This design was run with a modified .lib file in place of the original IHP SG13G2 PDK's. Gate delays, capacitances and power were changed (see the excerpt below), so these are not the results of the original IHP SG13G2. The PDK's .lef, .gds and wire RC files are unchanged.

===== src/rtl/hs_mem_arbiter_if.sv =====
// rtl/hs_mem_arbiter_if.sv - bus bundle between the hiscore RAM arbiter, its requesters and the RAM byte port
interface hs_mem_arbiter_if #(
    parameter int ADDR_W = 12,
    parameter int DATA_W = 8
);
    // Bridge byte bus
    logic              b_rd;
    logic              b_wr;
    logic [ADDR_W-1:0] b_addr;
    logic [DATA_W-1:0] b_wr_data;
    logic              b_ack;
    logic              b_rd_data_valid;

    // Signature scanner (read only)
    logic              s_rd;
    logic [ADDR_W-1:0] s_addr;
    logic              s_ack;
    logic              s_rd_data_valid;

    // Shared read data
    logic [DATA_W-1:0] rd_data;

    // RAM byte port and CPU ownership
    logic [ADDR_W-1:0] mem_address;
    logic              mem_write_enable;
    logic [DATA_W-1:0] mem_data_in;
    logic [DATA_W-1:0] mem_data_out;
    logic              processor_halt;
    logic              busy;

    // Arbiter side
    modport slave (
        input  b_rd, b_wr, b_addr, b_wr_data,
        output b_ack, b_rd_data_valid,
        input  s_rd, s_addr,
        output s_ack, s_rd_data_valid,
        output rd_data,
        output mem_address, mem_write_enable, mem_data_in,
        input  mem_data_out,
        output processor_halt, busy
    );

    // Requester / RAM environment side
    modport master (
        output b_rd, b_wr, b_addr, b_wr_data,
        input  b_ack, b_rd_data_valid,
        output s_rd, s_addr,
        input  s_ack, s_rd_data_valid,
        input  rd_data,
        input  mem_address, mem_write_enable, mem_data_in,
        output mem_data_out,
        input  processor_halt, busy
    );
endinterface


===== src/rtl/hs_mem_arbiter.sv =====
// rtl/hs_mem_arbiter.sv - halts the game CPU and shares the hiscore RAM byte port between bridge and scanner
module hs_mem_arbiter #(
    parameter int ADDR_W       = 12,
    parameter int DATA_W       = 8,
    parameter int HALT_SETTLE  = 4,
    parameter int IDLE_TIMEOUT = 16
) (
    input  logic            jb_core_clk,
    input  logic            reset,
    hs_mem_arbiter_if.slave bus
);
    localparam int SW = $clog2(HALT_SETTLE + 1);
    localparam int IW = $clog2(IDLE_TIMEOUT + 1);
    localparam logic [SW-1:0] SETTLE_LAST = SW'(HALT_SETTLE - 1);
    localparam logic [SW-1:0] SETTLE_MAX  = SW'(HALT_SETTLE);
    localparam logic [IW-1:0] IDLE_LAST   = IW'(IDLE_TIMEOUT - 1);
    localparam logic [IW-1:0] IDLE_MAX    = IW'(IDLE_TIMEOUT);

    typedef enum logic [1:0] {
        CPU_OWN = 2'd0,
        HALT    = 2'd1,
        SERVE   = 2'd2
    } state_t;

    state_t          state_q, state_d;
    logic [SW-1:0]   settle_q, settle_d;
    logic [IW-1:0]   idle_q, idle_d;
    logic            last_s_q, last_s_d;   // 1: scanner held the last grant
    logic            halt_q, halt_d;
    logic            b_vld_q, b_vld_d;
    logic            s_vld_q, s_vld_d;

    logic            b_req;
    logic            s_req;
    logic            any_req;
    logic            grant_b;
    logic            grant_s;

    logic            b_ack_c;
    logic            s_ack_c;
    logic            wen_c;
    logic [ADDR_W-1:0] addr_c;
    logic [DATA_W-1:0] wdata_c;

    // A pending write takes the bridge slot first; a simultaneous read stays pending
    assign b_req   = bus.b_rd | bus.b_wr;
    assign s_req   = bus.s_rd;
    assign any_req = b_req | s_req;
    assign grant_b = b_req & (~s_req | last_s_q);
    assign grant_s = s_req & ~grant_b;

    // State, counters, round-robin pointer and registered outputs
    always_ff @(posedge jb_core_clk or posedge reset) begin
        if (reset) begin
            state_q  <= CPU_OWN;
            settle_q <= '0;
            idle_q   <= '0;
            last_s_q <= 1'b1;
            halt_q   <= 1'b0;
            b_vld_q  <= 1'b0;
            s_vld_q  <= 1'b0;
        end else begin
            state_q  <= state_d;
            settle_q <= settle_d;
            idle_q   <= idle_d;
            last_s_q <= last_s_d;
            halt_q   <= halt_d;
            b_vld_q  <= b_vld_d;
            s_vld_q  <= s_vld_d;
        end
    end

    // Next-state: take the RAM on demand, settle, serve until idle timeout
    always_comb begin
        state_d  = state_q;
        settle_d = settle_q;
        idle_d   = idle_q;
        last_s_d = last_s_q;
        case (state_q)
            CPU_OWN: begin
                settle_d = '0;
                idle_d   = '0;
                if (any_req) begin
                    state_d = HALT;
                end
            end
            HALT: begin
                idle_d = '0;
                if (settle_q >= SETTLE_LAST) begin
                    state_d  = SERVE;
                    settle_d = '0;
                end else if (settle_q != SETTLE_MAX) begin
                    settle_d = settle_q + SW'(1);
                end
            end
            SERVE: begin
                settle_d = '0;
                if (any_req) begin
                    idle_d   = '0;
                    last_s_d = grant_s;
                end else if (idle_q >= IDLE_LAST) begin
                    state_d = CPU_OWN;
                    idle_d  = '0;
                end else if (idle_q != IDLE_MAX) begin
                    idle_d = idle_q + IW'(1);
                end
            end
            default: begin
                state_d = CPU_OWN;
            end
        endcase
        halt_d  = (state_d != CPU_OWN);
        b_vld_d = b_ack_c & ~wen_c;
        s_vld_d = s_ack_c;
    end

    // Outputs: drive the RAM port for the granted requester only while serving
    always_comb begin
        b_ack_c = 1'b0;
        s_ack_c = 1'b0;
        wen_c   = 1'b0;
        addr_c  = '0;
        wdata_c = '0;
        if (state_q == SERVE) begin
            if (grant_b) begin
                b_ack_c = 1'b1;
                addr_c  = bus.b_addr;
                wen_c   = bus.b_wr;
                wdata_c = bus.b_wr ? bus.b_wr_data : '0;
            end else if (grant_s) begin
                s_ack_c = 1'b1;
                addr_c  = bus.s_addr;
            end
        end
    end

    assign bus.b_ack            = b_ack_c;
    assign bus.s_ack            = s_ack_c;
    assign bus.b_rd_data_valid  = b_vld_q;
    assign bus.s_rd_data_valid  = s_vld_q;
    assign bus.rd_data          = bus.mem_data_out;
    assign bus.mem_address      = addr_c;
    assign bus.mem_write_enable = wen_c;
    assign bus.mem_data_in      = wdata_c;
    assign bus.processor_halt   = halt_q;
    assign bus.busy             = (state_q != CPU_OWN);
endmodule

===== src/flat_wrapper.sv =====
// flat-port wrapper written by rule: the top's interface ports become plain ports
module hs_mem_arbiter_flat 
#(
    parameter int ADDR_W       = 12,
    parameter int DATA_W       = 8,
    parameter int HALT_SETTLE  = 4,
    parameter int IDLE_TIMEOUT = 16
)
  (jb_core_clk, reset, bus_b_rd, bus_b_wr, bus_b_addr, bus_b_wr_data, bus_b_ack, bus_b_rd_data_valid, bus_s_rd, bus_s_addr, bus_s_ack, bus_s_rd_data_valid, bus_rd_data, bus_mem_address, bus_mem_write_enable, bus_mem_data_in, bus_mem_data_out, bus_processor_halt, bus_busy);
  hs_mem_arbiter_if #(.ADDR_W(ADDR_W), .DATA_W(DATA_W)) bus_i ();
  input  logic jb_core_clk;
  input  logic reset;
  input wire logic [$bits(bus_i.b_rd)-1:0] bus_b_rd;
  input wire logic [$bits(bus_i.b_wr)-1:0] bus_b_wr;
  input wire logic [$bits(bus_i.b_addr)-1:0] bus_b_addr;
  input wire logic [$bits(bus_i.b_wr_data)-1:0] bus_b_wr_data;
  output wire logic [$bits(bus_i.b_ack)-1:0] bus_b_ack;
  output wire logic [$bits(bus_i.b_rd_data_valid)-1:0] bus_b_rd_data_valid;
  input wire logic [$bits(bus_i.s_rd)-1:0] bus_s_rd;
  input wire logic [$bits(bus_i.s_addr)-1:0] bus_s_addr;
  output wire logic [$bits(bus_i.s_ack)-1:0] bus_s_ack;
  output wire logic [$bits(bus_i.s_rd_data_valid)-1:0] bus_s_rd_data_valid;
  output wire logic [$bits(bus_i.rd_data)-1:0] bus_rd_data;
  output wire logic [$bits(bus_i.mem_address)-1:0] bus_mem_address;
  output wire logic [$bits(bus_i.mem_write_enable)-1:0] bus_mem_write_enable;
  output wire logic [$bits(bus_i.mem_data_in)-1:0] bus_mem_data_in;
  input wire logic [$bits(bus_i.mem_data_out)-1:0] bus_mem_data_out;
  output wire logic [$bits(bus_i.processor_halt)-1:0] bus_processor_halt;
  output wire logic [$bits(bus_i.busy)-1:0] bus_busy;
  assign bus_i.b_rd = bus_b_rd;
  assign bus_i.b_wr = bus_b_wr;
  assign bus_i.b_addr = bus_b_addr;
  assign bus_i.b_wr_data = bus_b_wr_data;
  assign bus_b_ack = bus_i.b_ack;
  assign bus_b_rd_data_valid = bus_i.b_rd_data_valid;
  assign bus_i.s_rd = bus_s_rd;
  assign bus_i.s_addr = bus_s_addr;
  assign bus_s_ack = bus_i.s_ack;
  assign bus_s_rd_data_valid = bus_i.s_rd_data_valid;
  assign bus_rd_data = bus_i.rd_data;
  assign bus_mem_address = bus_i.mem_address;
  assign bus_mem_write_enable = bus_i.mem_write_enable;
  assign bus_mem_data_in = bus_i.mem_data_in;
  assign bus_i.mem_data_out = bus_mem_data_out;
  assign bus_processor_halt = bus_i.processor_halt;
  assign bus_busy = bus_i.busy;
  hs_mem_arbiter #(.ADDR_W(ADDR_W), .DATA_W(DATA_W), .HALT_SETTLE(HALT_SETTLE), .IDLE_TIMEOUT(IDLE_TIMEOUT)) u_core (.jb_core_clk(jb_core_clk), .reset(reset), .bus(bus_i));
endmodule

===== config.mk =====
export PLATFORM = ihp-sg13g2
export DESIGN_NAME = hs_mem_arbiter_flat
export DESIGN_NICKNAME = d
export VERILOG_FILES = /design/src/rtl/hs_mem_arbiter_if.sv /design/src/rtl/hs_mem_arbiter.sv /design/src/flat_wrapper.sv
export SDC_FILE = /design/constraint.sdc
export NUM_CORES = 1
export LEC_CHECK = 0
export BUFFER_PORTS_ARGS = -buffer_cell sg13g2_buf_4
export CAP_MARGIN = 20
export CELL_PAD_IN_SITES_DETAIL_PLACEMENT = 1
export CELL_PAD_IN_SITES_GLOBAL_PLACEMENT = 1
export CORE_AREA = 22 22 97 100
export DETAILED_ROUTE_END_ITERATION = 7
export DIE_AREA = 0 0 119 122
export LIB_FILES = /design/modified/sg13g2_stdcell_typ_1p20V_25C.lib
export PLACE_DENSITY_LB_ADDON = 0.15
export SKIP_CTS_REPAIR_TIMING = 1
export SYNTH_ARGS = -nofsm -noshare
export SYNTH_HDL_FRONTEND = slang
export SYNTH_SLANG_ARGS = --single-unit

===== constraint.sdc =====
create_clock -name jb_core_clk -period 1.6 [get_ports jb_core_clk]
set_input_delay 0.32 -clock jb_core_clk [delete_from_list [all_inputs] [get_ports jb_core_clk]]
set_output_delay 0.32 -clock jb_core_clk [all_outputs]
set_load 0.01 [all_outputs]

===== ihp-sg13g2_excerpts/config.mk =====
# Some lines of ihp-sg13g2/config.mk
# A value set with ?= is a default, which the design's own settings replace.
export DONT_USE_CELLS += \
sg13g2_lgcp_1 \
sg13g2_sighold \
sg13g2_slgcp_1 \
sg13g2_dfrbp_2
export IO_PLACER_V ?= Metal2
export IO_PLACER_H ?= Metal3
export MIN_ROUTING_LAYER    ?= Metal2
export MAX_ROUTING_LAYER    ?= Metal5

===== ihp-sg13g2_excerpts/tech.lef =====
# Some lines of ihp-sg13g2/lef/sg13g2_tech.lef
LAYER Metal2
  TYPE ROUTING ;
  DIRECTION VERTICAL ;
  PITCH 0.48 ;
  WIDTH 0.20 ;
END Metal2
LAYER Metal3
  TYPE ROUTING ;
  DIRECTION HORIZONTAL ;
  PITCH 0.42 ;
  WIDTH 0.20 ;
END Metal3
LAYER Metal4
  TYPE ROUTING ;
  DIRECTION VERTICAL ;
  PITCH 0.48 ;
  WIDTH 0.20 ;
END Metal4
LAYER Metal5
  TYPE ROUTING ;
  DIRECTION HORIZONTAL ;
  PITCH 0.42 ;
  WIDTH 0.20 ;
END Metal5
# Some lines of ihp-sg13g2/lef/sg13g2_stdcell.lef
SITE CoreSite
  CLASS CORE ;
  SIZE 0.48 BY 3.78 ;
END CoreSite

===== ihp-sg13g2_excerpts/setRC.tcl =====
# Some lines of ihp-sg13g2/setRC.tcl
# Resistance in kohm and capacitance in pF, per um of wire. Final timing uses extracted values instead.
set_layer_rc -layer Metal2 -resistance 2.53519E-03 -capacitance 1.69121E-04
set_layer_rc -layer Metal3 -resistance 1.54329E-03 -capacitance 1.82832E-04
set_layer_rc -layer Metal4 -resistance 6.31424E-04 -capacitance 1.66454E-04
set_layer_rc -layer Metal5 -resistance 6.84051E-04 -capacitance 8.57431E-05
set_wire_rc -signal -resistance 2.07259E-03 -capacitance 1.73072E-04
set_wire_rc -clock -resistance 2.48603E-03 -capacitance 1.44812E-04

===== ihp-sg13g2_excerpts/modified/cells.lib =====
/* modified .lib: these are not the original PDK's values */
/* Excerpt of the modified library that the flow read. Cells: for some kinds of gate, the type with
   the most total area after synthesis (run 1). Some cells of the worst setup path after synthesis
   (run 1) are included. Delay tables are given for some arcs of that path, cut to the rows and
   columns near its slews and loads. Of an arc's conditions, only those that set its delay on the
   path are kept. Further tables are examples, with their first few index points only. Other cells,
   attributes and tables are omitted. */
/* /design/modified/sg13g2_stdcell_typ_1p20V_25C.lib (modified) */
library (sg13g2_stdcell_typ_1p20V_25C) {
  delay_model : table_lookup;
  capacitive_load_unit (1,pf);
  leakage_power_unit : "1pW";
  time_unit : "1ns";
  voltage_unit : "1V";
  nom_voltage : 1.2;
  power_lut_template (POWER_7x7ds1) {
    variable_1 : input_transition_time;
    variable_2 : total_output_net_capacitance;
  }
  lu_table_template (TIMING_DELAY_7x7ds1) {
    variable_1 : input_net_transition;
    variable_2 : total_output_net_capacitance;
  }
  power_lut_template (passive_POWER_7x1ds1) {
    variable_1 : input_transition_time;
  }
  cell (sg13g2_a21oi_1) {
    area : 9.072;
    cell_leakage_power : 137.372;
    pin (Y) {
      direction : "output";
      function : "!((A1*A2)+B1)";
    }
    pin (A1) {
      direction : "input";
      capacitance : 0.00256183;
    }
    pin (A2) {
      direction : "input";
      capacitance : 0.00259207;
    }
    pin (B1) {
      direction : "input";
      capacitance : 0.00244655;
    }
  }
  cell (sg13g2_a21oi_2) {
    area : 14.5152;
    pin (Y) {
      direction : "output";
      function : "!((A1*A2)+B1)";
      timing () {
        related_pin : "B1";
        timing_sense : negative_unate;
        timing_type : combinational;
        when : "(A1 * !A2)";
        cell_rise (TIMING_DELAY_7x7ds1) {
          index_1 ("0.0186, 0.0966");
          index_2 ("0.001, 0.0468");
          values ( \
            "0.0430131, 0.189602", \
            "0.0706781, 0.227304" \
          );
        }
      }
    }
    pin (A1) {
      direction : "input";
      capacitance : 0.00494108;
    }
    pin (A2) {
      direction : "input";
      capacitance : 0.00516824;
    }
    pin (B1) {
      direction : "input";
      capacitance : 0.00479409;
    }
  }
  cell (sg13g2_and2_1) {
    area : 9.072;
    cell_leakage_power : 214.672;
    pin (X) {
      direction : "output";
      function : "(A*B)";
      timing () {
        related_pin : "B";
        timing_sense : positive_unate;
        timing_type : combinational;
        cell_rise (TIMING_DELAY_7x7ds1) {
          index_1 ("0.0186, 0.0966");
          index_2 ("0.001, 0.0234, 0.039");
          values ( \
            "0.13039, 0.257061, 0.337266", \
            "0.187279, 0.315402, 0.39571" \
          );
        }
      }
    }
    pin (A) {
      direction : "input";
      capacitance : 0.00241543;
    }
    pin (B) {
      direction : "input";
      capacitance : 0.00240931;
    }
  }
  cell (sg13g2_buf_1) {
    area : 7.2576;
    cell_leakage_power : 116.936;
    pin (X) {
      direction : "output";
      function : "A";
    }
    pin (A) {
      direction : "input";
      capacitance : 0.00228602;
    }
  }
  cell (sg13g2_buf_4) {
    area : 14.5152;
    pin (X) {
      direction : "output";
      function : "A";
      timing () {
        related_pin : "A";
        timing_sense : positive_unate;
        timing_type : combinational;
        cell_rise (TIMING_DELAY_7x7ds1) {
          index_1 ("0.0186, 0.0966, 0.174");
          index_2 ("0.001, 0.0936");
          values ( \
            "0.100625, 0.20799", \
            "0.159838, 0.268883", \
            "0.201738, 0.314294" \
          );
        }
      }
    }
    pin (A) {
      direction : "input";
      capacitance : 0.00373917;
    }
  }
  cell (sg13g2_dfrbpq_1) {
    area : 48.9888;
    cell_leakage_power : 1112.92;
    pin (Q) {
      direction : "output";
      function : "IQ";
      timing () {
        related_pin : "CLK";
        timing_sense : non_unate;
        timing_type : rising_edge;
        cell_fall (TIMING_DELAY_7x7ds1) {
          index_1 ("0.0186, 0.0966");
          index_2 ("0.001, 0.0234");
          values ( \
            "0.191313, 0.259306", \
            "0.237949, 0.306098" \
          );
        }
      }
    }
    pin (CLK) {
      direction : "input";
      capacitance : 0.00196647;
      internal_power () {
        rise_power (passive_POWER_7x1ds1) {
          index_1 ("0.0186, 0.0966");
          values ( \
            "0.0149132, 0.0143917" \
          );
        }
      }
    }
    pin (D) {
      direction : "input";
      capacitance : 0.00100793;
    }
    pin (RESET_B) {
      direction : "input";
      capacitance : 0.00361153;
    }
    ff (IQ,IQN) {
      clear : "RESET_B'";
      clocked_on : "CLK";
      next_state : "D";
    }
  }
  cell (sg13g2_inv_1) {
    area : 5.4432;
    cell_leakage_power : 104.585;
    pin (Y) {
      direction : "output";
      function : "!(A)";
      timing () {
        related_pin : "A";
        timing_sense : negative_unate;
        timing_type : combinational;
        cell_rise (TIMING_DELAY_7x7ds1) {
          index_1 ("0.0186, 0.0966");
          index_2 ("0.001, 0.0234, 0.039");
          values ( \
            "0.0298188, 0.123101, 0.185799", \
            "0.0577584, 0.1847, 0.249896" \
          );
        }
      }
    }
    pin (A) {
      direction : "input";
      capacitance : 0.00252336;
    }
  }
  cell (sg13g2_mux2_1) {
    area : 18.144;
    cell_leakage_power : 576.433;
    pin (X) {
      direction : "output";
      function : "(!S*A0)+(S*A1)";
      timing () {
        related_pin : "A0";
        timing_sense : positive_unate;
        timing_type : combinational;
        cell_rise (TIMING_DELAY_7x7ds1) {
          index_1 ("0.0186, 0.0966, 0.174");
          index_2 ("0.001, 0.0234, 0.039");
          values ( \
            "0.0793178, 0.150218, 0.194784", \
            "0.114972, 0.186207, 0.23087", \
            "0.139235, 0.211366, 0.256173" \
          );
        }
      }
    }
    pin (A0) {
      direction : "input";
      capacitance : 0.00291958;
    }
    pin (A1) {
      direction : "input";
      capacitance : 0.00302884;
    }
    pin (S) {
      direction : "input";
      capacitance : 0.00530283;
    }
  }
  cell (sg13g2_nand2_1) {
    area : 7.2576;
    cell_leakage_power : 160.866;
    pin (Y) {
      direction : "output";
      function : "!(A*B)";
      internal_power () {
        related_pin : "B";
        rise_power (POWER_7x7ds1) {
          index_1 ("0.0186, 0.0966");
          index_2 ("0.001, 0.0234");
          values ( \
            "0.00358694, 0.00385824", \
            "0.00330642, 0.00360792" \
          );
        }
      }
    }
    pin (A) {
      direction : "input";
      capacitance : 0.00230874;
    }
    pin (B) {
      direction : "input";
      capacitance : 0.0023825;
    }
  }
  cell (sg13g2_nand2b_2) {
    area : 14.5152;
    pin (Y) {
      direction : "output";
      function : "!(!A_N*B)";
      timing () {
        related_pin : "A_N";
        timing_sense : positive_unate;
        timing_type : combinational;
        cell_fall (TIMING_DELAY_7x7ds1) {
          index_1 ("0.0186, 0.0966");
          index_2 ("0.001, 0.0468, 0.078");
          values ( \
            "0.138952, 0.310584, 0.420707", \
            "0.201939, 0.373941, 0.484206" \
          );
        }
      }
    }
    pin (A_N) {
      direction : "input";
      capacitance : 0.00175974;
    }
    pin (B) {
      direction : "input";
      capacitance : 0.00449253;
    }
  }
  cell (sg13g2_nor2_1) {
    area : 7.2576;
    cell_leakage_power : 156.725;
    pin (Y) {
      direction : "output";
      function : "!(A+B)";
      timing () {
        related_pin : "A";
        timing_sense : negative_unate;
        timing_type : combinational;
        cell_rise (TIMING_DELAY_7x7ds1) {
          index_1 ("0.0186, 0.0966, 0.174");
          index_2 ("0.001, 0.0234");
          values ( \
            "0.0494985, 0.204042", \
            "0.0774205, 0.240767", \
            "0.0925922, 0.272811" \
          );
        }
      }
    }
    pin (A) {
      direction : "input";
      capacitance : 0.00297987;
    }
    pin (B) {
      direction : "input";
      capacitance : 0.00286068;
    }
  }
  cell (sg13g2_o21ai_1) {
    area : 9.072;
    cell_leakage_power : 284.94;
    pin (Y) {
      direction : "output";
      function : "!((A1+A2)*B1)";
      timing () {
        related_pin : "A1";
        timing_sense : negative_unate;
        timing_type : combinational;
        cell_rise (TIMING_DELAY_7x7ds1) {
          index_1 ("0.0186, 0.0966, 0.174");
          index_2 ("0.001, 0.0234, 0.039");
          values ( \
            "0.078873, 0.26388, 0.390561", \
            "0.112511, 0.302118, 0.429133", \
            "0.134383, 0.334843, 0.462323" \
          );
        }
      }
      internal_power () {
        related_pin : "B1";
        rise_power (POWER_7x7ds1) {
          index_1 ("0.0186, 0.0966, 0.174");
          index_2 ("0.001, 0.0234, 0.039");
          values ( \
            "0.00181245, 0.00236207, 0.00235391", \
            "0.00164831, 0.00210947, 0.00215118", \
            "0.001807, 0.00195466, 0.00210059" \
          );
        }
      }
    }
    pin (A1) {
      direction : "input";
      capacitance : 0.00276467;
    }
    pin (A2) {
      direction : "input";
      capacitance : 0.00273929;
    }
    pin (B1) {
      direction : "input";
      capacitance : 0.0026319;
    }
  }
  cell (sg13g2_or2_1) {
    area : 9.072;
    cell_leakage_power : 257.365;
    pin (X) {
      direction : "output";
      function : "(A+B)";
      timing () {
        related_pin : "A";
        timing_sense : positive_unate;
        timing_type : combinational;
        cell_rise (TIMING_DELAY_7x7ds1) {
          index_1 ("0.0186, 0.0966");
          index_2 ("0.001, 0.0234");
          values ( \
            "0.065949, 0.143139", \
            "0.109431, 0.187233" \
          );
        }
      }
    }
    pin (A) {
      direction : "input";
      capacitance : 0.00222187;
    }
    pin (B) {
      direction : "input";
      capacitance : 0.00206741;
    }
  }
  cell (sg13g2_xnor2_1) {
    area : 14.5152;
    cell_leakage_power : 282.412;
    pin (Y) {
      direction : "output";
      function : "!(A^B)";
      timing () {
        related_pin : "A";
        timing_sense : non_unate;
        timing_type : combinational;
        cell_rise (TIMING_DELAY_7x7ds1) {
          index_1 ("0.0186, 0.0966, 0.174");
          index_2 ("0.001, 0.0234, 0.039");
          values ( \
            "0.0663632, 0.227426, 0.337143", \
            "0.0999641, 0.266671, 0.376832", \
            "0.120838, 0.300568, 0.41168" \
          );
        }
      }
    }
    pin (A) {
      direction : "input";
      capacitance : 0.00393525;
    }
    pin (B) {
      direction : "input";
      capacitance : 0.00356182;
    }
  }
}

The following results are with the modified .lib, not the original.
# Word-level counts from Yosys, hierarchy flattened
# Index checks and enable logic that the tools add are counted.
classes:
  n_addsub: 2
  n_lt_le_gt_ge: 2
  n_eq_ne: 6
  mux: 25
  bitwise_logic: 9
  n_reduce_logical: 10
ops:
  columns: ["cell", "n"]
  rows:
  - ["2-to-1 mux 12 bit", 3]
  - ["2-to-1 mux 8 bit", 3]
  - ["2-to-1 mux 5 bit", 3]
  - ["one-hot mux 5 bit (2 select lines)", 1]
  - ["2-to-1 mux 2 bit", 4]
  - ["nonzero test 2 bit", 4]
  - ["2-to-1 mux 1 bit", 7]
  - ["2-to-1 mux 3 bit", 2]
  - ["one-hot mux 2 bit (3 select lines)", 1]
  - ["one-hot mux 3 bit (2 select lines)", 1]
  - ["AND reduction 2 bit", 3]
  - ["adder 5 x 1 -> 5 bit, second input constant", 1]
  - ["greater-or-equal comparator 5 x 4 -> 1 bit, second input constant", 1]
  - ["!= test 5 bit, second input constant", 1]
  - ["!= test 4 x 1 -> 1 bit, second input constant", 1]
  - ["OR reduction 2 bit", 2]
  - ["adder 3 x 1 -> 3 bit, second input constant", 1]
  - ["AND 1 bit", 3]
  - ["greater-or-equal comparator 3 x 2 -> 1 bit, second input constant", 1]
  - ["!= test 3 x 1 -> 1 bit, second input constant", 1]
  - ["!= test 3 bit, second input constant", 1]
  - ["inverter 1 bit", 3]
  - ["bitwise OR 1 bit", 3]
  - ["== test 2 x 1 -> 1 bit, second input constant", 1]
  - ["other kinds (2)", 2]
word_totals:
  reg_bits: 14
  in_bits: 45
  out_inout_bits: 35
  elab_cells: 61

# Logic depth before layout (Yosys ltp)
# Gate-level depths: netlist (run 1).
depth:
  ltp_word: 8
  ltp_mapped: 5
  mapped_depth_nobuf: 4

# Worst setup path before layout (run 1)
# OpenSTA, ideal clock, no wires.
synth_path:
  path_kind: "register to output"
  from: "register u_core.state_q[0]"
  to: "output port bus_mem_data_in[0]"
  arrival_ps: 1072
  required_time_ps: 1280
  path_slack_ps: 208
  path_stages_with_launch: 6
  path_buffers: 1
  cell_sequence: "dfrbpq_1 nand2b_2 a21oi_2 and2_1 buf_4 and2_1"
synth_via:
  elab_chain_cells: 2
synth_rtl:
  columns: ["item", "line", "source"]
  rows:
  - ["start: declaration", "hs_mem_arbiter.sv:25", "state_t state_q, state_d;"]
  - ["start signal: assignment", "hs_mem_arbiter.sv:63", "state_q <= state_d;"]
  - ["== test 2 bit", "hs_mem_arbiter.sv:124", "if (state_q == SERVE) begin"]
  - ["2-to-1 mux 8 bit", "hs_mem_arbiter.sv:124", null]
  - ["end: declaration", "flat_wrapper.sv:26", "output wire logic [$bits(bus_i.mem_data_in)-1:0] bus_mem_data_in;"]
# No other way between the ends.

# Worst setup path in the final report (run 1)
layout_path:
  from: "register u_core.state_q[0]"
  to: "output port bus_mem_data_in[6]"
# Same word-level chain as after synthesis.

# Cells and area after synthesis (run 1), for the excerpt's cell types
synth_cell_usage:
  columns: ["cell_type", "n", "area_um2"]
  rows:
  - ["dfrbpq_1", 12, 587.9]
  - ["o21ai_1", 16, 145.2]
  - ["nand2_1", 17, 123.4]
  - ["and2_1", 10, 90.7]
  - ["inv_1", 16, 87.1]
  - ["buf_1", 8, 58.1]
  - ["a21oi_1", 4, 36.3]
  - ["nor2_1", 3, 21.8]
  - ["mux2_1", 1, 18.1]
  - ["or2_1", 2, 18.1]
  - ["a21oi_2", 1, 14.5]
  - ["buf_4", 1, 14.5]
  - ["nand2b_2", 1, 14.5]
  - ["xnor2_1", 1, 14.5]
  - ["other types (10)", 21, 228.5]
  - ["all cells", 114, 1473.2]

# Cell delays on the worst setup path before layout (run 1)
# OpenSTA, ideal clock, no wires.
synth_path_start:
  path_kind: "register to output"
  launch_clock_arrival_ns: 0.0000
synth_arcs:
  columns: ["cell_type", "arc", "edge_in_out", "in_slew_ns", "fanout", "load_cap_pF", "cell_delay_ns", "out_arrival_ns"]
  rows:
  - ["dfrbpq_1", "CLK to Q", "rise to fall", 0.0000, 5, 0.0114, 0.2119, 0.2119]
  - ["nand2b_2", "A_N to Y", "fall to fall", 0.0551, 3, 0.0100, 0.2020, 0.4139]
  - ["a21oi_2", "B1 to Y", "fall to rise", 0.0949, 2, 0.0072, 0.0913, 0.5052]
  - ["and2_1", "B to X", "rise to rise", 0.0724, 1, 0.0039, 0.1861, 0.6913]
  - ["buf_4", "A to X", "rise to rise", 0.0572, 9, 0.0297, 0.1634, 0.8547]
  - ["and2_1", "B to X", "rise to rise", 0.0676, 1, 0.0100, 0.2174, 1.0721]
synth_capture:
  arrival_ns: 1.0721
  required_time_ns: 1.2800
  path_slack_ns: 0.2079

The following results are with the modified .lib, not the original.
==> results.yml, run 1 <==
setup_path:
  cp.buffers_inverters: 2
  slowest_stage: "dfrbpq_2"
  end_kind: "output port"
  crit_path_start_kind: "register"
  crit_top_cell: "and2_1"
  cp_top_family: "simple AND/OR/NAND/NOR gates"
  critical_path_class: "reg -> out"
  arrival_ns: 1.50
  cp_data_required_time_ns: 1.28
  critical_path_peak_fanout: 7
  cpPeakStageDelay_ns: 0.24
  crit_chain: "nand2b_2 -> a21oi_2 -> and2_1 -> buf_2 -> and2_1 -> buf_8"
timing:
  final-max-slew-violation-count: 0
  fmax_mhz: 550.1
  slew_headroom: 0.9064
  skew_ns: 0.002403
  rsz0062_at_grt: "true"
  finalHoldViolCount: 0
  post-route-min-period_ns: 1.818
  setup_viol: 21
  drv_fanout: 0
  worstMarginPinSlew_ns: 0.2346
  fin_crit_sh: 1.136
  tns_ns: -3.064
  layout_setup_ws_ns: -0.2179
die:
  tap_cells: 0
  fp.dieH_um: 122
  initial_utilization: 0.2603
  die-area_um2: 14520
  fp.dieW_um: 119
  rows: 20
  pin_count: 80
  core-area_um2: 5661
global_route:
  grt_pass1_vias: 1022
  antenna_found_initial: 0
  grt_pass1_wl_mm: 7.264
  grt_start_max_net_pins: 9
  track_usage: 0.04677
  grt_overflow: 0
clock_network:
  clockBufferDepth: 2
  cts_htree_levels: 1
  cts_buffers: 3
  cts_num_sinks: 12
  cts_root_buf: "buf_4"
  clkTransAtPathRegs_ns: 0.05
  clock_latency_ns: 0.24
  cts_tree: "done"
route:
  finalWirelength_mm: 5.084
  drt_iter0_drc: 52
  num_vias: 963
  via_per_inst: 5.122
  ant_nets: 0
  drc: 0
  wl_metal2_mm: 3.102
  drt_first_pass_iters: 4
  wl_per_cell_um: 27.04
  wl_metal3_mm: 1.909
  top_layer_used: "Metal4"
  wl_metal4_um: 71
status:
  status: "finished, violations left"
  violations: "setup timing"
yosys:
  synth_flop_cell: "dfrbpq_1"
  syn-instance-count: 114
  ys_ff_latch: 12
  postSynthAreaPerCell_um2: 12.92
  yosysWarnings: 1
  synth_area_um2: 1473
  synth_cell_types: 24
  ys_seq_area_frac: 0.3990
  syn-num-nets: 159
min_path:
  hold_path.class: "in -> reg"
pwr:
  vdd_drop_max_uv: 3742
  p_leak_nw: 295.2
  total_power_mw: 1.344
  power.density_nw_per_um2: 520.5
cells_and_area:
  drive_gt1_frac: 0.4362
  fin_nets: 235
  diodes: 0
  utilization: 0.4561
  area_growth_pct: 75.25
placement:
  portBuffers: 63
  dp_hpwl_mm: 4.492
  gp_congestion: 0.5826
job:
  drv_cap: 0
-- through the flow --
stage	cell area [um^2]	worst slack [ns]	cells	hold WS, ns
after floorplan	1473	0.2079	114	0.3539
after global routing	2582	-0.3133	188	0.3444
after CTS	2468	-0.2797	185	0.3399
final	2582	-0.2179	188	0.3417
after detailed placement	2424	-0.1512	182	0.3908
after global placement	2424	-0.06272	182	0.3820
-- sequential cells by signal, summed over array words and instances (netlist names) --
name and flops:
u_core.settle_q 2, u_core.idle_q 4, u_core.bus.b_rd_data_valid 1, u_core.state_q 2
u_core.bus.processor_halt 1, u_core.bus.s_rd_data_valid 1, u_core.last_s_q 1
-- cell type report --
type	instances	area (um^2)
sequential	12	591.5
fill	416	3079
inverter	16	88.91
timing repair buffer	83	1154
clock buffer	3	43.55
multi-input combinational	74	704.0
-- worst min-delay path, delay by kind of cell --
| family | cells | cell delay (ns) |
|---|---|---|
| buffers and inverters | 2 | 0.19 |
| and+or+nand+nor | 1 | 0.04 |
-- kinds of logic after synthesis --
| logic type | share of synthesized area |
|---|---|
| and+or+nand+nor | 0.2956 |
| buffers and inverters | 0.1269 |
| AOI/OAI and AO/OA | 0.1564 |
| DFF | 0.3990 |
| muxes | 0.01232 |
| xor gates and xnor gates | 0.009853 |
-- cell usage after synthesis (3+ instances only) --
cell type	n	area, um^2
and3_1	4	50.80
nand2_1	17	123.4
buf_1	8	58.06
o21ai_1	16	145.2
inv_1	16	87.09
buf_2	3	27.22
and2_1	10	90.72
a21oi_1	4	36.29
nand3b_1	3	38.10
dfrbpq_1	12	587.9
nor2_1	3	21.77
-- metal layers --
metal   track usage  vias to the layer above
Metal5            0                        -
Metal4    0.0003420                        0
Metal3      0.06606                       16
Metal2       0.1303                      435
Metal1            -                      512
-- final timing paths --
check	cells past startpoint	to	start	slack, ns
max	6	bus_mem_data_in[6]	u_core.state_q[0]	-0.22
min	3	u_core.bus.b_rd_data_valid	bus_b_wr	0.34
max reg2reg	5	u_core.settle_q[1]	u_core.state_q[1]	0.30
min reg2reg	2	u_core.idle_q[1]	u_core.idle_q[1]	0.41
max in group asynchronous	3	u_core.bus.b_rd_data_valid	reset	0.76
min in group asynchronous	2	u_core.idle_q[3]	reset	0.49
-- power breakdown --
| group | switching, mW | internal, mW | total (mW) |
|---|---|---|---|
| Sequential | 0.0291 | 0.690 | 0.719 |
| Combinational | 0.150 | 0.326 | 0.476 |
| Clock | 0.0505 | 0.0973 | 0.148 |
| Total | 0.230 | 1.11 | 1.34 |
-- placed cells by master (no fill, tap or decap), drive strengths merged, types with 4 or more instances in the layout --
| master | Yosys | final |
|---|---|---|
| a21oi | 5 | 5 |
| and2 | 10 | 10 |
| and3 | 4 | 4 |
| buf | 12 | 86 |
| dfrbpq | 12 | 12 |
| inv | 16 | 16 |
| nand2 | 18 | 18 |
| o21ai | 16 | 16 |
No activity file was read; power rests on OpenSTA's default activity.
==> run 2, diff against run 1 <==
--- a/config.mk
+++ b/config.mk
@@ -9,7 +9,5 @@
 export CAP_MARGIN = 20
-export CELL_PAD_IN_SITES_DETAIL_PLACEMENT = 1
-export CELL_PAD_IN_SITES_GLOBAL_PLACEMENT = 1
-export CORE_AREA = 22 22 97 100
+export CORE_AREA = 30 30 102 105
 export DETAILED_ROUTE_END_ITERATION = 7
-export DIE_AREA = 0 0 119 122
+export DIE_AREA = 0 0 132 135
 export LIB_FILES = /design/modified/sg13g2_stdcell_typ_1p20V_25C.lib
==> constraint.sdc (replaced) <==
create_clock -name jb_core_clk -period 1.6 [get_ports jb_core_clk]
set_input_delay 0.24 -clock jb_core_clk [delete_from_list [all_inputs] [get_ports jb_core_clk]]
set_output_delay 0.24 -clock jb_core_clk [all_outputs]
set_load 0.01 [all_outputs]
The following results are with the modified .lib, not the original.
==> run 2 against run 1 <==
  * The run still ends with setup timing unresolved
  * Hold slack got worse by 0.17 ns
  * Largest cell class unchanged
  * Cell count shrank 3.7%
  * Sequential power about the same
  * Wire length increased by 1.0%
  * Global-route usage fell by 0.84 points
  * Clock skew shrank 0.0018 ns
  * Clock power increased by 3%
  * Combinational power fell by 4%
  * Maximum frequency increased by 6.4%
==> results.yml, run 2 (synthesis gave the netlist of run 1 again) <==
status:
  status: "finished, violations left"
  violations: "setup timing"
pwr:
  total_power_mw: 1.326
  p_comb_frac: 0.345
  switching_share: 0.1726
  power.switching_mw: 0.2288
  p_clk_frac: 0.115
  p_int_mw: 1.097
  vdd_drop_max_uv: 4367
  power.density_nw_per_um2: 529.5
  seqPwrFrac: 0.540
  p_leak_nw: 282.6
route:
  drc: 0
  wl_metal2_mm: 2.547
  drt_first_pass_iters: 4
  via_per_inst: 5.039
  ant_nets: 0
  top_layer_used: "Metal4"
  num_vias: 912
  wl_metal4_um: 23
  finalWirelength_mm: 5.136
  wl_per_cell_um: 28.38
  wl_metal3_mm: 2.566
  drt_iter0_drc: 37
timing:
  fin_crit_sh: 1.068
  skew_ns: 0.0006351
  setup_viol: 19
  layout_setup_ws_ns: -0.1082
  drv_fanout: 0
  final-max-slew-violation-count: 0
  finalHoldViolCount: 0
  post-route-min-period_ns: 1.708
  fmax_mhz: 585.4
  worstMarginPinSlew_ns: 0.3935
  rsz0062_at_grt: "true"
  slew_headroom: 0.8431
job:
  drv_cap: 0
placement:
  dp_hpwl_mm: 4.542
  dpl.cell_count: 174
  portBuffers: 63
  gp_congestion: 0.6049
  pre_cts_slack_ns: 0.06377
  postPlaceCellArea_um2: 2362
clock_network:
  cts_num_sinks: 12
  clkTransAtPathRegs_ns: 0.06
  cts_buffers: 3
  cts_tree: "done"
  cts_htree_levels: 1
  clock_latency_ns: 0.25
  cts_root_buf: "buf_4"
  clockBufferDepth: 2
setup_path:
  end_kind: "output port"
  critical_path_peak_fanout: 5
  critical_path_class: "reg -> out"
  crit_path_start_kind: "register"
  cp_data_required_time_ns: 1.36
  arrival_ns: 1.47
  reg2reg_slack_ns: 0.41
die:
  fp.dieW_um: 132
  die-area_um2: 17820
  pin_count: 80
  initial_utilization: 0.2868
  fp.dieH_um: 135
  rows: 19
  tap_cells: 0
  core-area_um2: 5137
global_route:
  track_usage: 0.03836
  grt_start_max_net_pins: 9
  grt_pass1_vias: 928
  antenna_found_initial: 0
  grt_overflow: 0
  grt_pass1_wl_mm: 7.272
cells_and_area:
  fin_nets: 228
  design_area_um2: 2504
  nFillCells: 310
  largest_reg_flops: 4
  regMostFlops: "u_core.idle_q"
  multi_input_area_um2: 718.5
  area_growth_pct: 69.95
  reg_top3: "u_core.idle_q x4, u_core.settle_q x2, u_core.state_q x2"
  diodes: 0
  regArea_um2: 589.7
  layout_commonest_cell: "buf_4"
  drive_gt1_frac: 0.4586
  final_cells: 181
  final_cell_mix: "66 x buf_4, 16 x o21ai_1, 16 x inv_1, 13 x nand2_1, 11 x dfrbpq_1"
min_path:
  hold_path.class: "in -> reg"
-- run 2: changes by cell type in the layout (fill, tap and decap cells not counted), sizes merged --
cell / change
buf: -7
-- run 2: metrics by stage --
stage	hold WS, ns	setup TNS, ns	util
finish	0.1722	-1.535	0.4875
global route	0.1638	-3.810	0.4875
CTS	0.1665	-3.473	0.4684
detailed placement	0.4013	0	0.4599
global placement	0.3789	0	0.4599
floorplan	0.3073	0	-
-- run 2: final timing paths --
kind | from | end | depth (start not counted)
setup reg to reg | u_core.state_q[1] | u_core.settle_q[1] | 5
min in group asynchronous | reset | u_core.state_q[1] | 2
hold reg to reg | u_core.state_q[1] | u_core.bus.processor_halt | 1
hold / removal | bus_b_wr | u_core.bus.b_rd_data_valid | 2
max in group asynchronous | reset | u_core.bus.processor_halt | 3
setup / recovery | u_core.state_q[0] | bus_mem_data_in[1] | 6
-- run 2: area by class of cell --
type                       instances  share of cell area
timing repair buffer              76              0.4254
multi-input combinational         74              0.2870
sequential                        12              0.2355
inverter                          16             0.03478
clock buffer                       3             0.01739
-- run 2: routing by layer --
metal   track usage  vias to the layer above
Metal1            -                      501
Metal2      0.08477                      403
Metal3      0.07016                        8
Metal4            0                        0
Metal5            0                        -
-- run 2: worst max-delay path: stages, from the launching register on --
cell,delay (ns)
dfrbpq_1,0.23
nand2b_2,0.20
a21oi_2,0.10
and2_1,0.20
buf_2,0.15
and2_1,0.18
buf_4,0.15
-- run 2: power by group through the flow --
stage | clock network (mW) | registers (mW) | logic (mW)
after floorplan | 0 | 0.722 | 0.223
after global placement | 0 | 0.723 | 0.425
after detailed placement | 0 | 0.725 | 0.427
after CTS | 0.154 | 0.715 | 0.431
after global routing | 0.163 | 0.721 | 0.496
final | 0.152 | 0.716 | 0.458
==> run 3, diff against run 2 <==
BUFFER_PORTS_ARGS = -buffer_cell sg13g2_buf_2   (was -buffer_cell sg13g2_buf_4)
The following results are with the modified .lib, not the original.
==> run 3 against run 2 <==
  * Combinational power down 14%
  * Global-route usage down 0.34 points
  * Register-to-register slack worse by 0.07 ns
  * Clock skew up 0.0045 ns
  * Final area down 14%
  * The flow still finishes with violations (setup timing)
  * Cell count up 1.7%
  * Die area unchanged
  * Clock-buffer cell count unchanged
  * Clock power down 4%
  * Sequential power about the same
  * Critical path type unchanged
  * Non-clock buffer count up 3
==> results.yml, run 3 (synthesis gave the netlist of run 1 again) <==
setup_path:
  end_kind: "output port"
  crit_path_start_kind: "register"
  critical_path_class: "reg -> out"
  slowest_stage: "dfrbpq_2"
  cpPeakStageDelay_ns: 0.25
  arrival_ns: 1.48
  crit_chain: "nand2b_2 -> a21oi_2 -> and2_2 -> buf_8 -> and2_1 -> buf_2"
  cp_data_required_time_ns: 1.36
  critical_path_peak_fanout: 8
  reg2reg_slack_ns: 0.34
cells_and_area:
  fin_nets: 231
  largest_reg_flops: 4
  regArea_um2: 589.7
  final_cells: 184
  regMostFlops: "u_core.idle_q"
  drive_gt1_frac: 0.4293
  nFillCells: 339
  layout_commonest_cell: "buf_2"
  area_growth_pct: 46.18
  design_area_um2: 2154
  diodes: 0
  multi_input_area_um2: 705.8
  reg_top3: "u_core.idle_q x4, u_core.settle_q x2, u_core.state_q x2"
  final_cell_mix: "67 x buf_2, 17 x nand2_1, 16 x o21ai_1, 16 x inv_1, 11 x dfrbpq_1"
global_route:
  grt_most_used_layer: "Metal2"
  use_metal2: 0.07300
  grt_pass1_wl_mm: 6.530
  grt_overflow: 0
  grt_use_metal3: 0.06721
  antenna_found_initial: 0
  track_usage: 0.03497
  metal4_usage: 0
  grt_start_max_net_pins: 9
  grt_pass1_vias: 966
clock_network:
  clock_latency_ns: 0.24
  cts_root_buf: "buf_4"
  cts_num_sinks: 12
  cts_htree_levels: 1
  cts_buffers: 3
  cts_tree: "done"
  clkTransAtPathRegs_ns: 0.05
  clockBufferDepth: 2
route:
  wl_per_cell_um: 25.92
  num_vias: 918
  drt_iter0_drc: 17
  finalWirelength_mm: 4.769
  drt_first_pass_iters: 4
  wl_metal3_mm: 2.475
  drc: 0
  wl_metal4_um: 23
  wl_metal2_mm: 2.270
  ant_nets: 0
  via_per_inst: 4.989
timing:
  post-route-min-period_ns: 1.716
  skew_ns: 0.005182
  drv_fanout: 0
  tns_ns: -1.090
  setup_viol: 20
  worstMarginPinSlew_ns: 0.3953
  finalHoldViolCount: 0
  rsz0062_at_grt: "true"
  final-max-slew-violation-count: 0
  slew_headroom: 0.8424
  layout_setup_ws_ns: -0.1162
  fmax_mhz: 582.7
  fin_crit_sh: 1.073
status:
  status: "finished, violations left"
  violations: "setup timing"
job:
  drv_cap: 0
die:
  die-area_um2: 17820
  pin_count: 80
  tap_cells: 0
  fp.dieW_um: 132
  fp.dieH_um: 135
  rows: 19
  core-area_um2: 5137
  initial_utilization: 0.2868
pwr:
  power.density_nw_per_um2: 582.3
  p_leak_nw: 305.9
  p_comb_frac: 0.312
  total_power_mw: 1.254
  vdd_drop_max_uv: 3054
  seqPwrFrac: 0.571
  p_int_mw: 1.036
  power.switching_mw: 0.2181
  p_clk_frac: 0.116
  switching_share: 0.1739
placement:
  gp_congestion: 0.5885
  dpl.cell_count: 174
  portBuffers: 63
  dp_hpwl_mm: 4.203
  postPlaceCellArea_um2: 2018
min_path:
  hold_path.class: "in -> reg"
-- run 3: cell count changes in the layout (fill, tap and decap cells not counted) --
cell     previous run  this run
buf_4              66         3
and2_2              0         1
buf_2               4        67
and2_1             10         9
nand2_2             5         1
nand2_1            13        17
buf_8               3         2
buf_1               6        10
-- run 3: power groups by stage --
stage / sequential, mW / combinational, mW / clock, mW
finish: 0.717 / 0.392 / 0.146
global route: 0.723 / 0.424 / 0.167
CTS: 0.715 / 0.366 / 0.150
detailed placement: 0.723 / 0.366 / 0
global placement: 0.722 / 0.366 / 0
floorplan: 0.722 / 0.223 / 0
-- run 3: worst paths after layout --
check	startpoint	end	cells past startpoint
max in group asynchronous	reset	u_core.idle_q[2]	3
max reg2reg	u_core.state_q[1]	u_core.settle_q[1]	5
min	bus_b_wr	u_core.bus.b_rd_data_valid	2
min in group asynchronous	reset	u_core.bus.s_rd_data_valid	2
min reg2reg	u_core.idle_q[3]	u_core.idle_q[3]	2
max	u_core.state_q[0]	bus_mem_data_in[0]	6
-- run 3: layer usage --
| layer | share of wire | vias to the layer above |
|---|---|---|
| Metal2 | 0.48 | 404 |
| Metal5 | 0 | - |
| Metal1 | - | 506 |
| Metal4 | 0.0048 | 0 |
| Metal3 | 0.52 | 8 |
-- run 3: critical path: cells and delay by family, from the launching register on --
family,cells,cell delay (ns)
flip-flops,1,0.25
AND/OR/NAND/NOR,3,0.61
AO/OA/AOI/OAI,1,0.10
buffers and inverters,2,0.29
-- run 3: cell type report --
cell class,instances,area share
multi-input cells,74,0.3277
clock buffers,3,0.02022
flip-flops and latches,12,0.2738
inverters,16,0.04044
repair buffers,79,0.3378
-- run 3: per-stage QoR --
step	util	setup WS, ns	hold slack, ns
floorplan	-	0.2879	0.3073
global placement	0.3928	0.06054	0.3766
detailed placement	0.3928	-0.007886	0.3875
CTS	0.4013	-0.2906	0.1801
global route	0.4193	-0.2205	0.1809
finish	0.4193	-0.1162	0.1822
